[config.mk]
export PLATFORM = asap7
export DESIGN_NAME = video_writer_flat
export DESIGN_NICKNAME = d
export VERILOG_FILES = /design/src/rtl/video_writer_pkg.sv /design/src/rtl/video_writer_if.sv /design/src/rtl/video_writer_text_cursor.sv /design/src/rtl/video_writer.sv /design/src/flat_wrapper.sv
export SDC_FILE = /design/constraint.sdc
export NUM_CORES = 1
export LEC_CHECK = 0
export ABC_CLOCK_PERIOD_IN_PS = 590
export BUFFER_PORTS_ARGS = -buffer_cell BUFx4_ASAP7_75t_R
export CAP_MARGIN = 0
export CELL_PAD_IN_SITES_DETAIL_PLACEMENT = 2
export CELL_PAD_IN_SITES_GLOBAL_PLACEMENT = 2
export CORE_ASPECT_RATIO = 1.1
export CORE_MARGIN = 2
export CORE_UTILIZATION = 38
export CORNER = WC
export DETAILED_ROUTE_END_ITERATION = 6
export GPL_TIMING_DRIVEN = 0
export PLACE_DENSITY_LB_ADDON = 0.1
export SLEW_MARGIN = 5
export SYNTH_ARGS = -nofsm -noshare
export SYNTH_HDL_FRONTEND = slang
export SYNTH_SLANG_ARGS = --single-unit
[constraint.sdc]
# times in ps, capacitances in fF
create_clock -name clk -period 590 [get_ports clk]
set_input_delay 59 -clock clk [delete_from_list [all_inputs] [get_ports clk]]
set_output_delay 59 -clock clk [all_outputs]
set_load 0.5 [all_outputs]
[src/rtl/video_writer_pkg.sv]
// Shared types and constants for the video memory command writer.
// Cell word = {attribute byte, character index byte}.
package video_writer_pkg;

  localparam int TEXTCOLS_CHAR = 80;
  localparam int TEXTROWS_CHAR = 30;
  localparam int TEXTCOLS_W    = 7;
  localparam int TEXTROWS_W    = 5;
  localparam int ADDR_W        = 16;

  localparam logic [7:0] CTRL_BS    = 8'h08;
  localparam logic [7:0] CTRL_LF    = 8'h0A;
  localparam logic [7:0] CTRL_FF    = 8'h0C;
  localparam logic [7:0] CTRL_CR    = 8'h0D;
  localparam logic [7:0] CHAR_SPACE = 8'h20;

  typedef struct packed {
    logic [7:0] attr;
    logic [7:0] index;
  } charattr_t;

  typedef enum logic {
    ST_IDLE  = 1'b0,
    ST_CLEAR = 1'b1
  } state_t;

  // Attribute word with its character index field replaced by ch.
  function automatic charattr_t make_cell(input charattr_t a, input logic [7:0] ch);
    charattr_t c;
    c       = a;
    c.index = ch;
    return c;
  endfunction

endpackage

[src/rtl/video_writer_if.sv]
// Byte command handshake plus masked video memory write port.
// slave = writer side, master = byte source / memory side.
interface video_writer_if;
  import video_writer_pkg::*;

  logic              cmd_valid;
  logic              cmd_ready;
  logic [7:0]        cmd_byte;
  logic              video_write;
  logic [ADDR_W-1:0] video_address;
  charattr_t         video_value;
  charattr_t         video_mask;

  modport master (
    output cmd_valid, cmd_byte,
    input  cmd_ready, video_write, video_address, video_value, video_mask
  );

  modport slave (
    input  cmd_valid, cmd_byte,
    output cmd_ready, video_write, video_address, video_value, video_mask
  );
endinterface

[src/rtl/video_writer_text_cursor.sv]
// Text cursor: x/y position with wrap and backspace saturation, plus an
// incrementally maintained row base so the cell address needs no multiplier.
module text_cursor
  import video_writer_pkg::*;
#(
  parameter int COLS = TEXTCOLS_CHAR,
  parameter int ROWS = TEXTROWS_CHAR
) (
  input  logic                  clk,
  input  logic                  reset,
  input  logic                  advance,
  input  logic                  newline,
  input  logic                  carriage_return,
  input  logic                  backspace,
  input  logic                  home,
  output logic [TEXTCOLS_W-1:0] x,
  output logic [TEXTROWS_W-1:0] y,
  output logic [ADDR_W-1:0]     addr
);

  logic [TEXTCOLS_W-1:0] x_q, x_d;
  logic [TEXTROWS_W-1:0] y_q, y_d;
  logic [ADDR_W-1:0]     row_base_q, row_base_d;
  logic                  row_adv;

  always_comb begin
    x_d        = x_q;
    y_d        = y_q;
    row_base_d = row_base_q;
    row_adv    = 1'b0;
    if (home) begin
      x_d        = '0;
      y_d        = '0;
      row_base_d = '0;
    end else begin
      if (advance) begin
        if (x_q == TEXTCOLS_W'(COLS - 1)) begin
          x_d     = '0;
          row_adv = 1'b1;
        end else begin
          x_d = x_q + TEXTCOLS_W'(1);
        end
      end
      if (carriage_return) x_d = '0;
      if (backspace && (x_q != '0)) x_d = x_q - TEXTCOLS_W'(1);
      if (newline) row_adv = 1'b1;
      // No scrolling: the bottom row wraps back to the top.
      if (row_adv) begin
        if (y_q == TEXTROWS_W'(ROWS - 1)) begin
          y_d        = '0;
          row_base_d = '0;
        end else begin
          y_d        = y_q + TEXTROWS_W'(1);
          row_base_d = row_base_q + ADDR_W'(COLS);
        end
      end
    end
  end

  always_ff @(posedge clk or posedge reset) begin
    if (reset) begin
      x_q        <= '0;
      y_q        <= '0;
      row_base_q <= '0;
    end else begin
      x_q        <= x_d;
      y_q        <= y_d;
      row_base_q <= row_base_d;
    end
  end

  assign x    = x_q;
  assign y    = y_q;
  assign addr = row_base_q + ADDR_W'(x_q);

endmodule

[src/rtl/video_writer.sv]
// Byte-stream front end for the video memory write port: printable bytes
// become cell writes at the cursor, control codes move it, FF fills the screen.
module video_writer
  import video_writer_pkg::*;
#(
  parameter int COLS = TEXTCOLS_CHAR,
  parameter int ROWS = TEXTROWS_CHAR
) (
  input  logic                  clk,
  input  logic                  reset,
  video_writer_if.slave         bus,
  input  logic                  set_attr,
  input  charattr_t             attr_value,
  output logic [TEXTCOLS_W-1:0] cursor_x,
  output logic [TEXTROWS_W-1:0] cursor_y
);

  localparam int TOTAL = COLS * ROWS;
  localparam int CNT_W = ADDR_W + 1;

  state_t            state_q, state_d;
  logic [CNT_W-1:0]  fill_q, fill_d;
  charattr_t         attr_q, attr_d, attr_eff;
  logic              wr_q, wr_d;
  logic [ADDR_W-1:0] addr_q, addr_d;
  charattr_t         value_q, value_d;
  charattr_t         mask_q, mask_d;
  logic [ADDR_W-1:0] cur_addr;
  logic              advance, newline, carriage_return, backspace, home;

  text_cursor #(.COLS(COLS), .ROWS(ROWS)) u_cursor (
    .clk             (clk),
    .reset           (reset),
    .advance         (advance),
    .newline         (newline),
    .carriage_return (carriage_return),
    .backspace       (backspace),
    .home            (home),
    .x               (cursor_x),
    .y               (cursor_y),
    .addr            (cur_addr)
  );

  always_comb begin
    state_d         = state_q;
    fill_d          = fill_q;
    wr_d            = 1'b0;
    addr_d          = addr_q;
    value_d         = value_q;
    mask_d          = mask_q;
    advance         = 1'b0;
    newline         = 1'b0;
    carriage_return = 1'b0;
    backspace       = 1'b0;
    home            = 1'b0;
    // A same-cycle set_attr already applies to the word issued this cycle.
    attr_eff        = set_attr ? attr_value : attr_q;
    attr_d          = attr_eff;
    case (state_q)
      ST_IDLE: begin
        if (bus.cmd_valid) begin
          if (bus.cmd_byte >= CHAR_SPACE) begin
            wr_d    = 1'b1;
            addr_d  = cur_addr;
            value_d = make_cell(attr_eff, bus.cmd_byte);
            mask_d  = '1;
            advance = 1'b1;
          end else begin
            case (bus.cmd_byte)
              CTRL_CR: carriage_return = 1'b1;
              CTRL_LF: newline         = 1'b1;
              CTRL_BS: backspace       = 1'b1;
              CTRL_FF: begin
                // First fill word is issued on acceptance so it lands at N+1.
                state_d = ST_CLEAR;
                wr_d    = 1'b1;
                addr_d  = '0;
                value_d = make_cell(attr_eff, CHAR_SPACE);
                mask_d  = '1;
                fill_d  = CNT_W'(1);
              end
              default: ;
            endcase
          end
        end
      end
      ST_CLEAR: begin
        if (fill_q == CNT_W'(TOTAL)) begin
          state_d = ST_IDLE;
          home    = 1'b1;
        end else begin
          wr_d    = 1'b1;
          addr_d  = fill_q[ADDR_W-1:0];
          value_d = make_cell(attr_eff, CHAR_SPACE);
          mask_d  = '1;
          fill_d  = fill_q + CNT_W'(1);
        end
      end
      default: state_d = ST_IDLE;
    endcase
  end

  always_ff @(posedge clk or posedge reset) begin
    if (reset) begin
      state_q <= ST_IDLE;
      fill_q  <= '0;
      attr_q  <= '0;
      wr_q    <= 1'b0;
      addr_q  <= '0;
      value_q <= '0;
      mask_q  <= '0;
    end else begin
      state_q <= state_d;
      fill_q  <= fill_d;
      attr_q  <= attr_d;
      wr_q    <= wr_d;
      addr_q  <= addr_d;
      value_q <= value_d;
      mask_q  <= mask_d;
    end
  end

  assign bus.cmd_ready     = (state_q == ST_IDLE);
  assign bus.video_write   = wr_q;
  assign bus.video_address = addr_q;
  assign bus.video_value   = value_q;
  assign bus.video_mask    = mask_q;

endmodule

[src/flat_wrapper.sv]
// flat-port wrapper written by rule: the top's interface ports become plain ports
module video_writer_flat import video_writer_pkg::*;
#(
  parameter int COLS = TEXTCOLS_CHAR,
  parameter int ROWS = TEXTROWS_CHAR
)
  (clk, reset, set_attr, attr_value, cursor_x, cursor_y, bus_cmd_valid, bus_cmd_byte, bus_cmd_ready, bus_video_write, bus_video_address, bus_video_value, bus_video_mask);
  video_writer_if bus_i ();
  input  logic clk;
  input  logic reset;
  input  logic set_attr;
  input  charattr_t attr_value;
  output logic [TEXTCOLS_W-1:0] cursor_x;
  output logic [TEXTROWS_W-1:0] cursor_y;
  input wire logic [$bits(bus_i.cmd_valid)-1:0] bus_cmd_valid;
  input wire logic [$bits(bus_i.cmd_byte)-1:0] bus_cmd_byte;
  output wire logic [$bits(bus_i.cmd_ready)-1:0] bus_cmd_ready;
  output wire logic [$bits(bus_i.video_write)-1:0] bus_video_write;
  output wire logic [$bits(bus_i.video_address)-1:0] bus_video_address;
  output wire logic [$bits(bus_i.video_value)-1:0] bus_video_value;
  output wire logic [$bits(bus_i.video_mask)-1:0] bus_video_mask;
  assign bus_i.cmd_valid = bus_cmd_valid;
  assign bus_i.cmd_byte = bus_cmd_byte;
  assign bus_cmd_ready = bus_i.cmd_ready;
  assign bus_video_write = bus_i.video_write;
  assign bus_video_address = bus_i.video_address;
  assign bus_video_value = bus_i.video_value;
  assign bus_video_mask = bus_i.video_mask;
  video_writer #(.COLS(COLS), .ROWS(ROWS)) u_core (.clk(clk), .reset(reset), .bus(bus_i), .set_attr(set_attr), .attr_value(attr_value), .cursor_x(cursor_x), .cursor_y(cursor_y));
endmodule
[asap7_excerpts/config.mk]
# From asap7/config.mk (excerpt)
# The design's config.mk overrides what is set with ?=.
export DONT_USE_CELLS          = *x1p*_ASAP7* *xp*_ASAP7*
export DONT_USE_CELLS          += SDF* ICG*
export IO_PLACER_H             ?= M4
export IO_PLACER_V             ?= M5
export MIN_ROUTING_LAYER       ?= M2
export MIN_CLK_ROUTING_LAYER   ?= M4
export MAX_ROUTING_LAYER       ?= M7
[asap7_excerpts/tech.lef]
# From asap7/lef/asap7_tech_1x_201209.lef (excerpt)
LAYER M1
  TYPE ROUTING ;
  DIRECTION VERTICAL ;
  PITCH 0.036 ;
  WIDTH 0.018 ;
END M1
LAYER M2
  TYPE ROUTING ;
  DIRECTION HORIZONTAL ;
  WIDTH 0.018 ;
  PITCH 0.045 0.036 ;
END M2
LAYER M3
  TYPE ROUTING ;
  DIRECTION VERTICAL ;
  PITCH 0.036 ;
  WIDTH 0.018 ;
END M3
LAYER M4
  TYPE ROUTING ;
  DIRECTION HORIZONTAL ;
  PITCH 0.048 ;
  WIDTH 0.024 ;
END M4
LAYER M5
  TYPE ROUTING ;
  DIRECTION VERTICAL ;
  PITCH 0.048 ;
  WIDTH 0.024 ;
END M5
LAYER M6
  TYPE ROUTING ;
  DIRECTION HORIZONTAL ;
  PITCH 0.064 ;
  WIDTH 0.032 ;
END M6
LAYER M7
  TYPE ROUTING ;
  DIRECTION VERTICAL ;
  PITCH 0.064 ;
  WIDTH 0.032 ;
  TYPE ROUTING ;
  DIRECTION VERTICAL ;
END M7
# From asap7/lef/asap7sc7p5t_28_R_1x_220121a.lef (excerpt)
SITE asap7sc7p5t
  CLASS CORE ;
  SIZE 0.054 BY 0.270 ;
END asap7sc7p5t
[asap7_excerpts/setRC.tcl]
# From asap7/setRC.tcl (excerpt)
# kohm/um and fF/um, for estimates until the routed wires are extracted.
set_layer_rc -layer M2 -resistance 4.62311E-02 -capacitance 1.84542E-01
set_layer_rc -layer M3 -resistance 3.63251E-02 -capacitance 1.53955E-01
set_layer_rc -layer M4 -resistance 2.03083E-02 -capacitance 1.89434E-01
set_layer_rc -layer M5 -resistance 1.93005E-02 -capacitance 1.71593E-01
set_layer_rc -layer M6 -resistance 1.18619E-02 -capacitance 1.76146E-01
set_layer_rc -layer M7 -resistance 1.25311E-02 -capacitance 1.47030E-01
set_wire_rc -signal -resistance 3.23151E-02 -capacitance 1.73323E-01
set_wire_rc -clock -resistance 5.13971E-02 -capacitance 1.44549E-01
[asap7_excerpts/cells.lib]
/* Parts of the Liberty data used for synthesis and timing (excerpt, values as in the source).
   Cells: for some kinds of gate, the type with the most instances after synthesis of the first run.
   It also covers part of the worst setup path after layout of the first run. Some of that path's
   arcs have their delay table, with only the index points near the path's slews and loads. Where
   several tables fit an arc's edges, the slowest sets its delay; tables that set no delay on this
   path are left out. All files have the units and conditions of the first. Everything else is left
   out. */
/* asap7/lib/NLDM/asap7sc7p5t_AO_RVT_SS_nldm_211120.lib.gz */
library (asap7sc7p5t_AO_RVT_SS_nldm_211120) {
  delay_model : table_lookup;
  capacitive_load_unit (1,ff);
  leakage_power_unit : "1pW";
  time_unit : "1ps";
  voltage_unit : "1V";
  nom_temperature : 100;
  nom_voltage : 0.63;
  operating_conditions (PVT_0P63V_100C) {
    process : 1;
    temperature : 100;
    voltage : 0.63;
  }
  cell (AO21x1_ASAP7_75t_R) {
    area : 0.08748;
    leakage_power () {
      value : 1595.57;
    }
    pin (Y) {
      direction : output;
      function : "(A1 * A2) + (B)";
      max_capacitance : 46.08;
    }
    pin (A1) {
      direction : input;
      capacitance : 0.514506;
    }
    pin (A2) {
      direction : input;
      capacitance : 0.528252;
    }
    pin (B) {
      direction : input;
      capacitance : 0.529141;
    }
  }
}
/* asap7/lib/NLDM/asap7sc7p5t_INVBUF_RVT_SS_nldm_220122.lib.gz */
library (asap7sc7p5t_INVBUF_RVT_SS_nldm_211120) {
  lu_table_template (delay_template_7x7_x1) {
    variable_1 : input_net_transition;
    variable_2 : total_output_net_capacitance;
  }
  cell (BUFx2_ASAP7_75t_R) {
    area : 0.0729;
    leakage_power () {
      value : 1885.9;
    }
    pin (Y) {
      direction : output;
      function : "A";
      max_capacitance : 92.16;
      timing () {
        related_pin : "A";
        timing_sense : positive_unate;
        timing_type : combinational;
        cell_fall (delay_template_7x7_x1) {
          index_1 ("10, 20, 40, 80");
          index_2 ("5.76, 11.52");
          values ( \
            "41.8852, 56.3616", \
            "45.5072, 60.0092", \
            "52.5143, 66.8659", \
            "64.2226, 78.8034" \
          );
        }
      }
    }
    pin (A) {
      direction : input;
      capacitance : 0.5065;
    }
  }
  cell (INVx1_ASAP7_75t_R) {
    area : 0.04374;
    leakage_power () {
      value : 707.158;
    }
    pin (Y) {
      direction : output;
      function : "!A";
      max_capacitance : 46.08;
    }
    pin (A) {
      direction : input;
      capacitance : 0.578766;
    }
  }
}
/* asap7/lib/NLDM/asap7sc7p5t_OA_RVT_SS_nldm_211120.lib.gz */
library (asap7sc7p5t_OA_RVT_SS_nldm_211120) {
  lu_table_template (delay_template_7x7_x1) {
    variable_1 : input_net_transition;
    variable_2 : total_output_net_capacitance;
  }
  cell (OA22x2_ASAP7_75t_R) {
    area : 0.1458;
    pin (Y) {
      direction : output;
      function : "(A1 * B1) + (A1 * B2) + (A2 * B1) + (A2 * B2)";
      max_capacitance : 92.16;
      timing () {
        related_pin : "A2";
        timing_sense : positive_unate;
        timing_type : combinational;
        when : "(!A1 * B1 * !B2)";
        cell_fall (delay_template_7x7_x1) {
          index_1 ("10, 20, 40");
          index_2 ("1.44, 2.88, 5.76");
          values ( \
            "38.9607, 44.5254, 53.5035", \
            "41.7035, 47.257, 56.2288", \
            "47.965, 53.4953, 62.483" \
          );
        }
      }
    }
    pin (A1) {
      direction : input;
      capacitance : 0.505509;
    }
    pin (A2) {
      direction : input;
      capacitance : 0.543659;
    }
    pin (B1) {
      direction : input;
      capacitance : 0.46075;
    }
    pin (B2) {
      direction : input;
      capacitance : 0.51334;
    }
  }
}
/* asap7/lib/NLDM/asap7sc7p5t_SEQ_RVT_SS_nldm_220123.lib */
library (asap7sc7p5t_SEQ_RVT_SS_nldm_220123) {
  lu_table_template (delay_template_7x7) {
    variable_1 : input_net_transition;
    variable_2 : total_output_net_capacitance;
  }
  cell (DFFASRHQNx1_ASAP7_75t_R) {
    area : 0.37908;
    leakage_power () {
      value : 4004.39;
    }
    pin (QN) {
      direction : output;
      function : "IQN";
      max_capacitance : 46.08;
      timing () {
        related_pin : "CLK";
        timing_sense : non_unate;
        timing_type : rising_edge;
        cell_fall (delay_template_7x7) {
          index_1 ("40, 80");
          index_2 ("0.72, 1.44");
          values ( \
            "92.7843, 102.134", \
            "103.8, 113.186" \
          );
        }
      }
    }
    pin (CLK) {
      direction : input;
      capacitance : 0.433982;
    }
    pin (D) {
      direction : input;
      capacitance : 0.527811;
    }
    pin (RESETN) {
      direction : input;
      capacitance : 0.704025;
    }
    pin (SETN) {
      direction : input;
      capacitance : 1.02641;
    }
    ff (IQN,IQNN) {
      clear : "!SETN";
      clocked_on : "CLK";
      next_state : "!D";
      preset : "!RESETN";
    }
  }
}
/* asap7/lib/NLDM/asap7sc7p5t_SIMPLE_RVT_SS_nldm_211120.lib.gz */
library (asap7sc7p5t_SIMPLE_RVT_SS_nldm_211120) {
  lu_table_template (delay_template_7x7_x1) {
    variable_1 : input_net_transition;
    variable_2 : total_output_net_capacitance;
  }
  cell (NOR2x1_ASAP7_75t_R) {
    area : 0.08748;
    pin (Y) {
      direction : output;
      function : "(!A * !B)";
      max_capacitance : 46.08;
      timing () {
        related_pin : "A";
        timing_sense : negative_unate;
        timing_type : combinational;
        cell_rise (delay_template_7x7_x1) {
          index_1 ("10, 20, 40");
          index_2 ("0.72, 1.44");
          values ( \
            "15.5768, 20.2614", \
            "18.4022, 23.1218", \
            "22.2957, 27.9085" \
          );
        }
      }
    }
    pin (A) {
      direction : input;
      capacitance : 0.940205;
    }
    pin (B) {
      direction : input;
      capacitance : 0.955654;
    }
  }
  cell (OR4x1_ASAP7_75t_R) {
    area : 0.10206;
    pin (Y) {
      direction : output;
      function : "(A) + (B) + (C) + (D)";
      max_capacitance : 46.08;
      timing () {
        related_pin : "B";
        timing_sense : positive_unate;
        timing_type : combinational;
        cell_fall (delay_template_7x7_x1) {
          index_1 ("40, 80");
          index_2 ("1.44, 2.88");
          values ( \
            "66.5584, 76.6712", \
            "74.5163, 84.7357" \
          );
        }
      }
    }
    pin (A) {
      direction : input;
      capacitance : 0.553988;
    }
    pin (B) {
      direction : input;
      capacitance : 0.50988;
    }
    pin (C) {
      direction : input;
      capacitance : 0.505853;
    }
    pin (D) {
      direction : input;
      capacitance : 0.524946;
    }
  }
}
# Word-level counts from Yosys, hierarchy flattened
# Cells that the tools add are included.
[word_totals]
regBits = 111
inputBits = 28
output_inout_bits = 62
word_cells = 100
[classes]
addsub = 6
magnitude_cmp = 1
n_eq_ne = 12
mux = 61
bitwise_logic = 1
n_reduce_logical = 6
[ops]
columns = ["op", "n"]
rows = [
  ["2-to-1 mux 16 bit", 16],
  ["one-hot mux 16 bit (2 select lines)", 3],
  ["2-to-1 mux 17 bit", 4],
  ["2-to-1 mux 7 bit", 5],
  ["one-hot mux 17 bit (2 select lines)", 1],
  ["== test 8 x 4 -> 1 bit, second input constant", 4],
  ["2-to-1 mux 1 bit", 27],
  ["adder 17 x 1 -> 17 bit, second input constant", 1],
  ["== test 17 x 12 -> 1 bit, second input constant", 1],
  ["adder 16 x 7 -> 16 bit", 1],
  ["adder 16 x 7 -> 16 bit, second input constant", 1],
  ["2-to-1 mux 5 bit", 3],
  ["greater-or-equal comparator 8 x 6 -> 1 bit, second input constant", 1],
  ["adder 7 x 1 -> 7 bit, second input constant", 1],
  ["== test 7 bit, second input constant", 1],
  ["nonzero test 7 bit", 1],
  ["subtractor 7 x 1 -> 7 bit, second input constant", 1],
  ["!= test 2 bit, second input constant", 3],
  ["adder 5 x 1 -> 5 bit, second input constant", 1],
  ["== test 5 bit, second input constant", 1],
  ["one-hot mux 1 bit (2 select lines)", 2],
  ["AND reduction 4 bit", 1],
  ["nonzero test 4 bit", 1],
  ["!= test 3 x 1 -> 1 bit, second input constant", 1],
  ["other kinds (5)", 5],
]

# Depth between registers and ports, before layout
# Gate-level depths: netlist of the first run.
[logic_depth]
word_depth = 9
depth_mapped = 9
ltp_nobuf = 7

# Modules after synthesis
# From an unflattened synthesis of the first run, not the netlist that was laid out.
[hier_totals]
cells_unflattened = 557
area_unflattened_um2 = 75.729
[modules_own_cells]
columns = ["mod", "instances", "cells_per_inst", "area_per_inst_um2", "seq_area_each_um2"]
rows = [
  ["video_writer", 1, 342, 48.041, 22.745],
  ["text_cursor", 1, 215, 27.687, 9.098],
]

# Least setup slack after synthesis of the first run
# No wires, ideal clock.
[synth_timing]
path_type = "register -> register"
start = "register u_core.u_cursor.x_q[2] (netlist: u_core.u_cursor.x[2])"
end = "register u_core.u_cursor.row_base_q[13]"
setup_ps = 37.5
t_arrival_ps = 511.4
t_required_ps = 552.5
slack_ps = 41.2
path_stages_with_launch = 8
path_buffers = 1
period_less_slack_ps = 548.8
path_cell_list = "DFFASRHQNx1 OR4x1 OR4x1 OA22x2 OR3x1 BUFx2 OA21x2 NOR2x1"
[synth_via]
elab_chain_len = 6
[synth_rtl]
columns = ["item", "line", "text"]
rows = [
  ["from (decl)", "video_writer_text_cursor.sv:21", "logic [TEXTCOLS_W-1:0] x_q, x_d;"],
  ["from (signal assigned)", "video_writer_text_cursor.sv:62", "x_q <= '0;"],
  ["from (signal assigned)", "video_writer_text_cursor.sv:66", "x_q <= x_d;"],
  ["== test 7 bit", "video_writer_text_cursor.sv:37", "if (x_q == TEXTCOLS_W'(COLS - 1)) begin"],
  ["2-to-1 mux 1 bit", "video_writer_text_cursor.sv:37", ""],
  ["2-to-1 mux 1 bit", "video_writer_text_cursor.sv:36", "if (advance) begin"],
  ["2-to-1 mux 1 bit", "video_writer_text_cursor.sv:46", "if (newline) row_adv = 1'b1;"],
  ["2-to-1 mux 1 bit", "video_writer_text_cursor.sv:31", "if (home) begin"],
  ["nonzero test 2 bit (no source line)", "-", ""],
  ["to (signal assigned)", "video_writer_text_cursor.sv:68", "row_base_q <= row_base_d;"],
  ["to (decl)", "video_writer_text_cursor.sv:23", "logic [ADDR_W-1:0] row_base_q, row_base_d;"],
]
# Every way passes these cells. The select of a mux whose other input is x is not followed.
# A chain may end at the register's enable or synchronous reset.

# Worst setup path in the final report of the first run
[layout_timing]
start = "register u_core.u_cursor.x_q[0] (netlist: u_core.u_cursor.x[0])"
end = "register u_core.u_cursor.row_base_q[15]"
# Same word-level chain as after synthesis.

# Use of the excerpt's cells after synthesis of the first run
[synth_cell_usage]
columns = ["lib_cell", "n", "area_um2"]
rows = [
  ["DFFASRHQNx1", 84, 31.843],
  ["INVx1", 75, 3.280],
  ["BUFx2", 48, 3.499],
  ["AO21x1", 36, 3.149],
  ["NOR2x1", 34, 2.974],
  ["OR4x1", 12, 1.225],
  ["OA22x2", 1, 0.146],
  ["other types (31)", 259, 28.460],
  ["total", 549, 74.577],
]

# Cell delays on the worst setup path of the routed design of the first run
# Loads are pin plus wire capacitance. Wire resistance can move a delay away from a plain table lookup.
[layout_path_start]
path_type = "register -> register"
launch_clk_at_ps = 96.1
[layout_arcs]
columns = ["lib_cell", "pins", "edge_in_out", "wire_delay_in_ps", "input_slew_ps", "load_cap_fF", "cell_delay_ps"]
rows = [
  ["DFFASRHQNx1", "CLK->QN", "rise->fall", 0.0, 41.3, 0.63, 92.0],
  ["BUFx2", "A->Y", "fall->fall", 0.0, 33.1, 6.01, 50.3],
  ["OR4x1", "A->Y", "fall->fall", 0.6, 38.6, 4.37, 81.6],
  ["OR4x1", "B->Y", "fall->fall", 0.6, 62.0, 2.15, 75.9],
  ["OA22x2", "A2->Y", "fall->fall", 0.2, 38.4, 4.17, 56.6],
  ["OR3x1", "B->Y", "fall->fall", 0.8, 34.0, 4.15, 69.5],
  ["BUFx3", "A->Y", "fall->fall", 1.2, 55.4, 9.45, 56.1],
  ["OA21x2", "A2->Y", "fall->fall", 1.4, 41.9, 1.10, 45.7],
  ["NOR2x1", "A->Y", "fall->rise", 0.1, 16.1, 0.61, 16.6],
]
[layout_capture]
t_arrival_ps = 645.0
t_required_ps = 660.0
slack_ps = 15.0

==> results.tsv, run 1 <==
stage	metric	value	unit
logic_synthesis	async_reset_ff_frac	1.00	
floorplan	dieArea	324	sq um
clocking	cts_tree	built	
finish	area_delta_synth_final	24.9	%
logic_synthesis	postSynthAreaPerCell	0.136	sq um
worst_setup_path	cp-start-kind	register	
sta	fin_tns_setup	0	ps
worst_setup_path	worst_ep_arrival_time	645	ps
floorplan	die_width	17.4	um
logic_synthesis	yosysSeqAreaShare	0.427	
placement	gp_congestion	0.556	
routing	highest_layer	M5	
placement	port_buffers	80	
placement	dpl-instance-area	90.1	sq um
worst_setup_path	crit_fanout	10	
worst_hold_path	worst_hold_path_type	in -> async	
sta	worst_pin_slew	141	ps
power	swShare	0.335	
logic_synthesis	ys_seq_elements	84	
worst_setup_path	critPathRequiredTime	660	ps
job	cap_violations	0	
grt	track_usage	0.0771	
floorplan	ios	90	
worst_setup_path	cp-end-kind	register	
routing	vias_per_cell	6.85	
clocking	cts-root-buf	BUFx4	
logic_synthesis	synth_top_area_share	0.427	
grt	grt_pass1_wl	3180	um
sta	holdWs	7.54	ps
routing	drt_iter0_drc	194	
finish	drive_above_1_share	0.375	
floorplan	num_rows	53	
clocking	htree_levels	3	
power	p_per_area	2110	nW/um^2
power	power.share.clock	0.411	
sta	fin_crit_sh	0.975	
finish	fin_area	93.1	sq um
routing	routedWlPerCell	2.43	um
power	max-vdd-ir-drop	0.000782	V
logic_synthesis	synth_area	74.6	sq um
power	p_leak	1.21	uW
finish	finish.utilization	0.490	
worst_setup_path	crit_type	reg -> reg	
routing	wl_m4	144	um
power	intPower	130	uW
finish	nNetsFinal	765	
sta	fin_worst_skew	7.76	ps
logic_synthesis	yosys_warnings	1	
logic_synthesis	synth_flop_cell	DFFASRHQNx1	
power	switching_power	65.9	uW
placement	pre_cts_ws	-15.5	ps
floorplan	initial_core_util	0.392	
routing	final_antenna_net_count	0	
routing	drc	0	
sta	min_period	575	ps
routing	dr.pass1.iters	4	
finish	antennaDiodeCount	0	
floorplan	core	190	sq um
clocking	clk_pin_slew_worst_paths	47	ps
routing	dr_total_vias	5811	
logic_synthesis	synthTopCellsByArea	DFFASRHQNx1 43%, BUFx2 4.7%, OA21x2 4.5%	
clocking	cts_sinks	84	
sta	rsz0062_at_grt	false	
routing	wl_m3	1010	um
sta	hold_violations	0	
floorplan	die_y	18.7	um
routing	wl_m2	858	um
finish	nFillCells	1289	
grt	grt_max_degree	37	
sta	slew-limit-headroom	0.560	
power	comb_power_share	0.116	
placement	dp_hpwl	1570	um
outcome	outcome	finished clean	
sta	max_freq	1740	MHz
sta	worst_slack	15.0	ps
clocking	clock_latency	99	ps
grt	grt-ovfl-total	0	
routing	wl	2060	um
logic_synthesis	yosysTopAreaCell	DFFASRHQNx1	
sta	slew_viol_final	0	
logic_synthesis	yosysUniqueCellTypes	38	
logic_synthesis	syn_inst	549	
grt	grt_pass1_vias	5699	
clocking	cts_buffer_depth	2	
clocking	cts_buffers	9	
power	pwr-share-seq	0.473	
sta	setup_viol	0	
[cells in the final DEF, fill, tap and decap left out, drive strengths merged, types with 13 or more instances in the layout]
cell type	count
AND4	13
OR2	17
INV	81
DFFASRHQN	84
AND3	25
OR3	27
AO21	36
NAND2	13
OA21	33
TIEHI	84
NOR2	34
OA211	13
BUF	158
OAI21	14
AND2	21
[kinds of logic after synthesis]
logic type | Yosys count | synth area share
buf+inv | 131 | 0.102
fa+ha+maj | 1 | 0.00176
xor+xnor | 18 | 0.0387
simple gates | 175 | 0.218
other cells | 1 | 0.000587
flops | 84 | 0.427
compound gates | 139 | 0.212
[worst max-delay path: stages, from the launching register on]
cell and delay (ps):
DFFASRHQNx1 92, BUFx2 50, OR4x1 82, OR4x1 76
OA22x2 57, OR3x1 69, BUFx3 56, OA21x2 46
NOR2x1 17
[layer usage]
metal | track usage | vias up
M7 | 0 | -
M6 | 0 | 0
M2 | 0.181 | 3367
M4 | 0.0168 | 41
M3 | 0.156 | 257
M1 | - | 2146
M5 | 0.0196 | 0
[power groups by stage]
stage	combinational [uW]	clock [uW]	sequential, uW
3_3_place_gp	20.2	0	96.4
5_1_grt	24.2	86.8	93.1
4_1_cts	22.7	82.3	93.0
3_5_place_dp	21.8	0	96.0
6_report	22.8	80.8	93.0
2_1_floorplan	13.5	0	96.2
[synthesized netlist by cell type (all sizes together), types with 2 or more instances]
master,number
AND4,13
AOI21,12
AO21,36
NAND2,13
OA21,33
BUF,55
AO221,10
AO22,2
OR5,6
OR4,12
AOI221,3
OA211,13
AND5,4
OAI21,14
OAI22,5
DFFASRHQN,84
AO32,4
NOR2,34
AND3,25
NOR3,2
XNOR2,12
OR2,17
OR3,27
AND2,21
AOI211,4
INV,76
XOR2,6
[state kept, by name (all words and copies together), names as in the netlist]
| name | count |
|---|---|
| u_core.bus.video_write | 1 |
| u_core.fill_q | 17 |
| u_core.bus.video_value | 16 |
| u_core.attr_q | 8 |
| u_core.state_q | 1 |
| u_core.u_cursor.x | 7 |
| u_core.bus.video_address | 16 |
| u_core.u_cursor.y | 5 |
| u_core.bus.video_mask | 1 |
| u_core.u_cursor.row_base_q | 12 |
[worst paths after layout]
kind	startpoint	end	slack, ps	depth (start not counted)
worst max-delay path	u_core.u_cursor.x[0]	u_core.u_cursor.row_base_q[15]	15	8
worst min-delay path	reset	u_core.bus.video_value[8]	8	3
worst max register to register	u_core.u_cursor.x[0]	u_core.u_cursor.row_base_q[15]	15	8
worst min register to register	u_core.bus.video_mask[14]	u_core.bus.video_mask[14]	80	1
max in group asynchronous	reset	u_core.u_cursor.x[3]	431	5
min in group clk	bus_cmd_byte[3]	u_core.bus.video_value[3]	16	3
[stage by stage]
step / total power (uW) / std cells
after floorplan: 110 / 632
after global placement: 117 / 818
after detailed placement: 118 / 820
after CTS: 198 / 848
after global routing: 204 / 848
final: 197 / 848
[layout make-up]
cell class | instances | area [sq um] | share of cell area
Buffer | 55 | 4.32 | 0.0463
Timing Repair Buffer | 94 | 9.70 | 0.104
Multi-Input combinational cell | 333 | 35.1 | 0.377
Tie cell | 84 | 3.67 | 0.0395
Sequential cell | 84 | 31.8 | 0.342
Clock buffer | 9 | 0.919 | 0.00986
Clock inverter | 7 | 1.11 | 0.0119
Tap cell | 106 | 3.09 | 0.0332
Inverter | 76 | 3.40 | 0.0365
[what timing repair did]
item | in CTS | in global routing
hold endpoints to repair | 29 | 0
pin swaps | 1 | 0
hold buffers | 9 | 0
setup endpoints to repair | 8 | 6
gates resized for setup | 1 | 3
setup buffers | 3 | 0
Power figures use the tool's default switching activity.
==> run 2: changes to the inputs <==
- ABC_CLOCK_PERIOD_IN_PS: 590 -> 500
- CORE_UTILIZATION: 38 -> 34
- clock period: 590 -> 500 ps (I/O delays scaled with it)
==> run 2 against run 1 <==
Against the previous run:
- clock power is 25% higher
- highest routed layer unchanged
- the run now ends with negative setup slack unresolved
- critical endpoint is now u_core.fill_q[15]
- clock skew down 0.15 ps
- critical path type unchanged
- die area is 9.1% higher
==> results.tsv, run 2 (same netlist as run 1, synthesis figures left out) <==
stage	metric	value	unit	change
floorplan	num_rows	56		+5.7%
finish	area_delta_synth_final	34.0	%	
power	p_leak	1.39	uW	+15%
routing	final_antenna_net_count	0		unchanged
sta	slew-limit-headroom	0.557		-0.00351
power	p_per_area	2380	nW/um^2	+13%
worst_hold_path	min_to	u_core.attr_q[12]		
routing	dr_total_vias	6108		+5.1%
clocking	cts_buffer_depth	2		unchanged
worst_setup_path	reg2reg_slack	-11	ps	-26 ps
worst_setup_path	cp-end-kind	register		
finish	top_register	u_core.fill_q		
worst_setup_path	cp-start-kind	register		
grt	grt_pass1_vias	5755		+0.98%
clocking	clk_pin_slew_worst_paths	46	ps	about the same
finish	nFillCells	1416		+9.9%
floorplan	ios	90		unchanged
sta	fin_tns_setup	-54.0	ps	-54.0 ps
routing	vias_per_cell	6.70		-2.2%
finish	finish.utilization	0.471		-0.0193
finish	fin_area	99.9	sq um	+7.3%
grt	track_usage	0.0711		-0.00601
worst_setup_path	crit_fanout	4		-6
finish	largest_reg_flops	17		unchanged
clocking	cts-root-buf	BUFx4		
clocking	cts_buffers	9		unchanged
worst_setup_path	r2r-end	u_core.fill_q[15]		
worst_setup_path	crit_type	reg -> reg		
sta	hold_violations	0		unchanged
routing	drc	0		unchanged
routing	dr.pass1.iters	4		unchanged
finish	regArea	31.8	sq um	unchanged
worst_hold_path	worstHoldStart	set_attr		
sta	fin_worst_skew	7.61	ps	-0.151 ps
sta	max_freq	1960	MHz	+12%
floorplan	die_y	19.5	um	+4.5%
outcome	violations	negative setup slack		
job	cap_violations	0		unchanged
sta	setup_viol	10		+10
sta	worst_slack	-11.3	ps	-26.2 ps
clocking	cts_tree	built		
worst_setup_path	worst_ep_arrival_time	582	ps	-63 ps
routing	wl_m2	904	um	+5.4%
clocking	htree_levels	3		unchanged
power	max-vdd-ir-drop	0.00123	V	+58%
floorplan	die_width	18.1	um	+4.4%
sta	slew_viol_final	0		unchanged
floorplan	core	212	sq um	+12%
placement	gp_congestion	0.549		-1.4%
floorplan	dieArea	354	sq um	+9.1%
routing	wl	2130	um	+3.6%
finish	multi_input_area	36.0	sq um	+2.5%
routing	drt_iter0_drc	126		-35%
worst_setup_path	critPathRequiredTime	571	ps	-89 ps
clocking	clock_latency	98	ps	about the same
grt	grt_pass1_wl	3220	um	+1.1%
power	p_total	238	uW	+21%
worst_setup_path	reg2reg_depth	7		-1
grt	grt-ovfl-total	0		unchanged
floorplan	initial_core_util	0.351		-0.0410
finish	antennaDiodeCount	0		unchanged
worst_hold_path	worst_hold_path_type	in -> reg		
worst_hold_path	min_delay_path_depth	3		
sta	holdWs	6.45	ps	-1.08 ps
placement	dpl-instance-area	90.5	sq um	+0.34%
placement	dp_hpwl	1550	um	-1.1%
finish	mostFrequentLayoutCell	BUFx2		
grt	grt_max_degree	37		unchanged
routing	wl_m3	1040	um	+3.3%
routing	wl_m4	133	um	-7.6%
sta	min_period	511	ps	-63.8 ps
finish	final_cell_mix	90 x BUFx2, 89 x BUFx4, 84 x DFFASRHQNx1, 84 x TIEHIx1, 71 x INVx1		
finish	nNetsFinal	822		+7.5%
outcome	outcome	complete, but fails checks		
sta	worst_pin_slew	142	ps	+1.12 ps
placement	port_buffers	80		unchanged
routing	routedWlPerCell	2.34	um	-3.6%
finish	drive_above_1_share	0.429		+0.0546
sta	rsz0062_at_grt	true		
sta	fin_crit_sh	1.02		+0.0479
worst_setup_path	critical_path.reg2reg.startpoint	u_core.fill_q[1]		
clocking	cts_sinks	84		unchanged
## run 2: cell types whose count changed in the layout (fill, tap and decap cells not counted), moves of 2 or more
cell / change
BUFx3: +9
AND5x2: +3
BUFx6f: +14
AND5x1: -3
BUFx2: +33
INVx1: -2
## run 2: layout make-up
class	instances	share of cell area
Tie cell	84	0.0368
Multi-Input combinational cell	333	0.360
Buffer	54	0.0506
Sequential cell	84	0.319
Tap cell	112	0.0327
Clock buffer	10	0.0109
Timing Repair Buffer	152	0.143
Clock inverter	6	0.0126
Inverter	76	0.0346
## run 2: worst max-delay path, stage by stage (launching register included)
cell and delay (ps):
DFFASRHQNx1 101, BUFx6f 36, OR5x1 72, OR5x1 80, OR4x1 61, OR3x1 54
XOR2x2 51, AND2x2 28
## run 2: stage by stage
step / std cells / setup slack [ps]
2_1_floorplan: 632 / -27.3
3_3_place_gp: 824 / -117
3_5_place_dp: 826 / -84.5
4_1_cts: 892 / -10.5
5_1_grt: 911 / -23.3
6_report: 911 / -11.3
## run 2: worst max-delay path by stage
stage                               from                        endpoint  slack, ps  cells after the start
CTS                     u_core.fill_q[1]               u_core.fill_q[15]        -10                      7
detailed placement       bus_cmd_byte[6]       u_core.bus.video_value[9]        -85                     10
floorplan           u_core.u_cursor.x[1]  u_core.u_cursor.row_base_q[13]        -27                      8
global route            u_core.fill_q[1]               u_core.fill_q[15]        -23                      7
global placement                   reset            u_core.u_cursor.y[1]       -117                      2
finish                  u_core.fill_q[1]               u_core.fill_q[15]        -11                      7
## run 2: where the power goes
part	internal, uW	switching, uW	leakage, uW	total, uW
Combinational	12.0	13.8	1.17	26.9
Sequential	108	1.22	0.191	110
Clock	37.4	63.5	0.0288	101
## run 2: repair_timing
item | CTS | global route
endpoints found under the setup margin | 67 | 40
gates resized for setup | 34 | 9
setup buffers | 41 | 19
endpoints found under the hold margin | 22 | 0
hold buffers | 10 | 0
pin swaps | 26 | 7
## run 2: routing by layer
layer | track usage | share of wire | up-vias
M1 | - | - | 2259
M2 | 0.169 | 0.42 | 3566
M3 | 0.142 | 0.49 | 245
M4 | 0.0171 | 0.062 | 38
M5 | 0.0187 | 0.025 | 0
M6 | 0 | 0 | 0
M7 | 0 | 0 | -
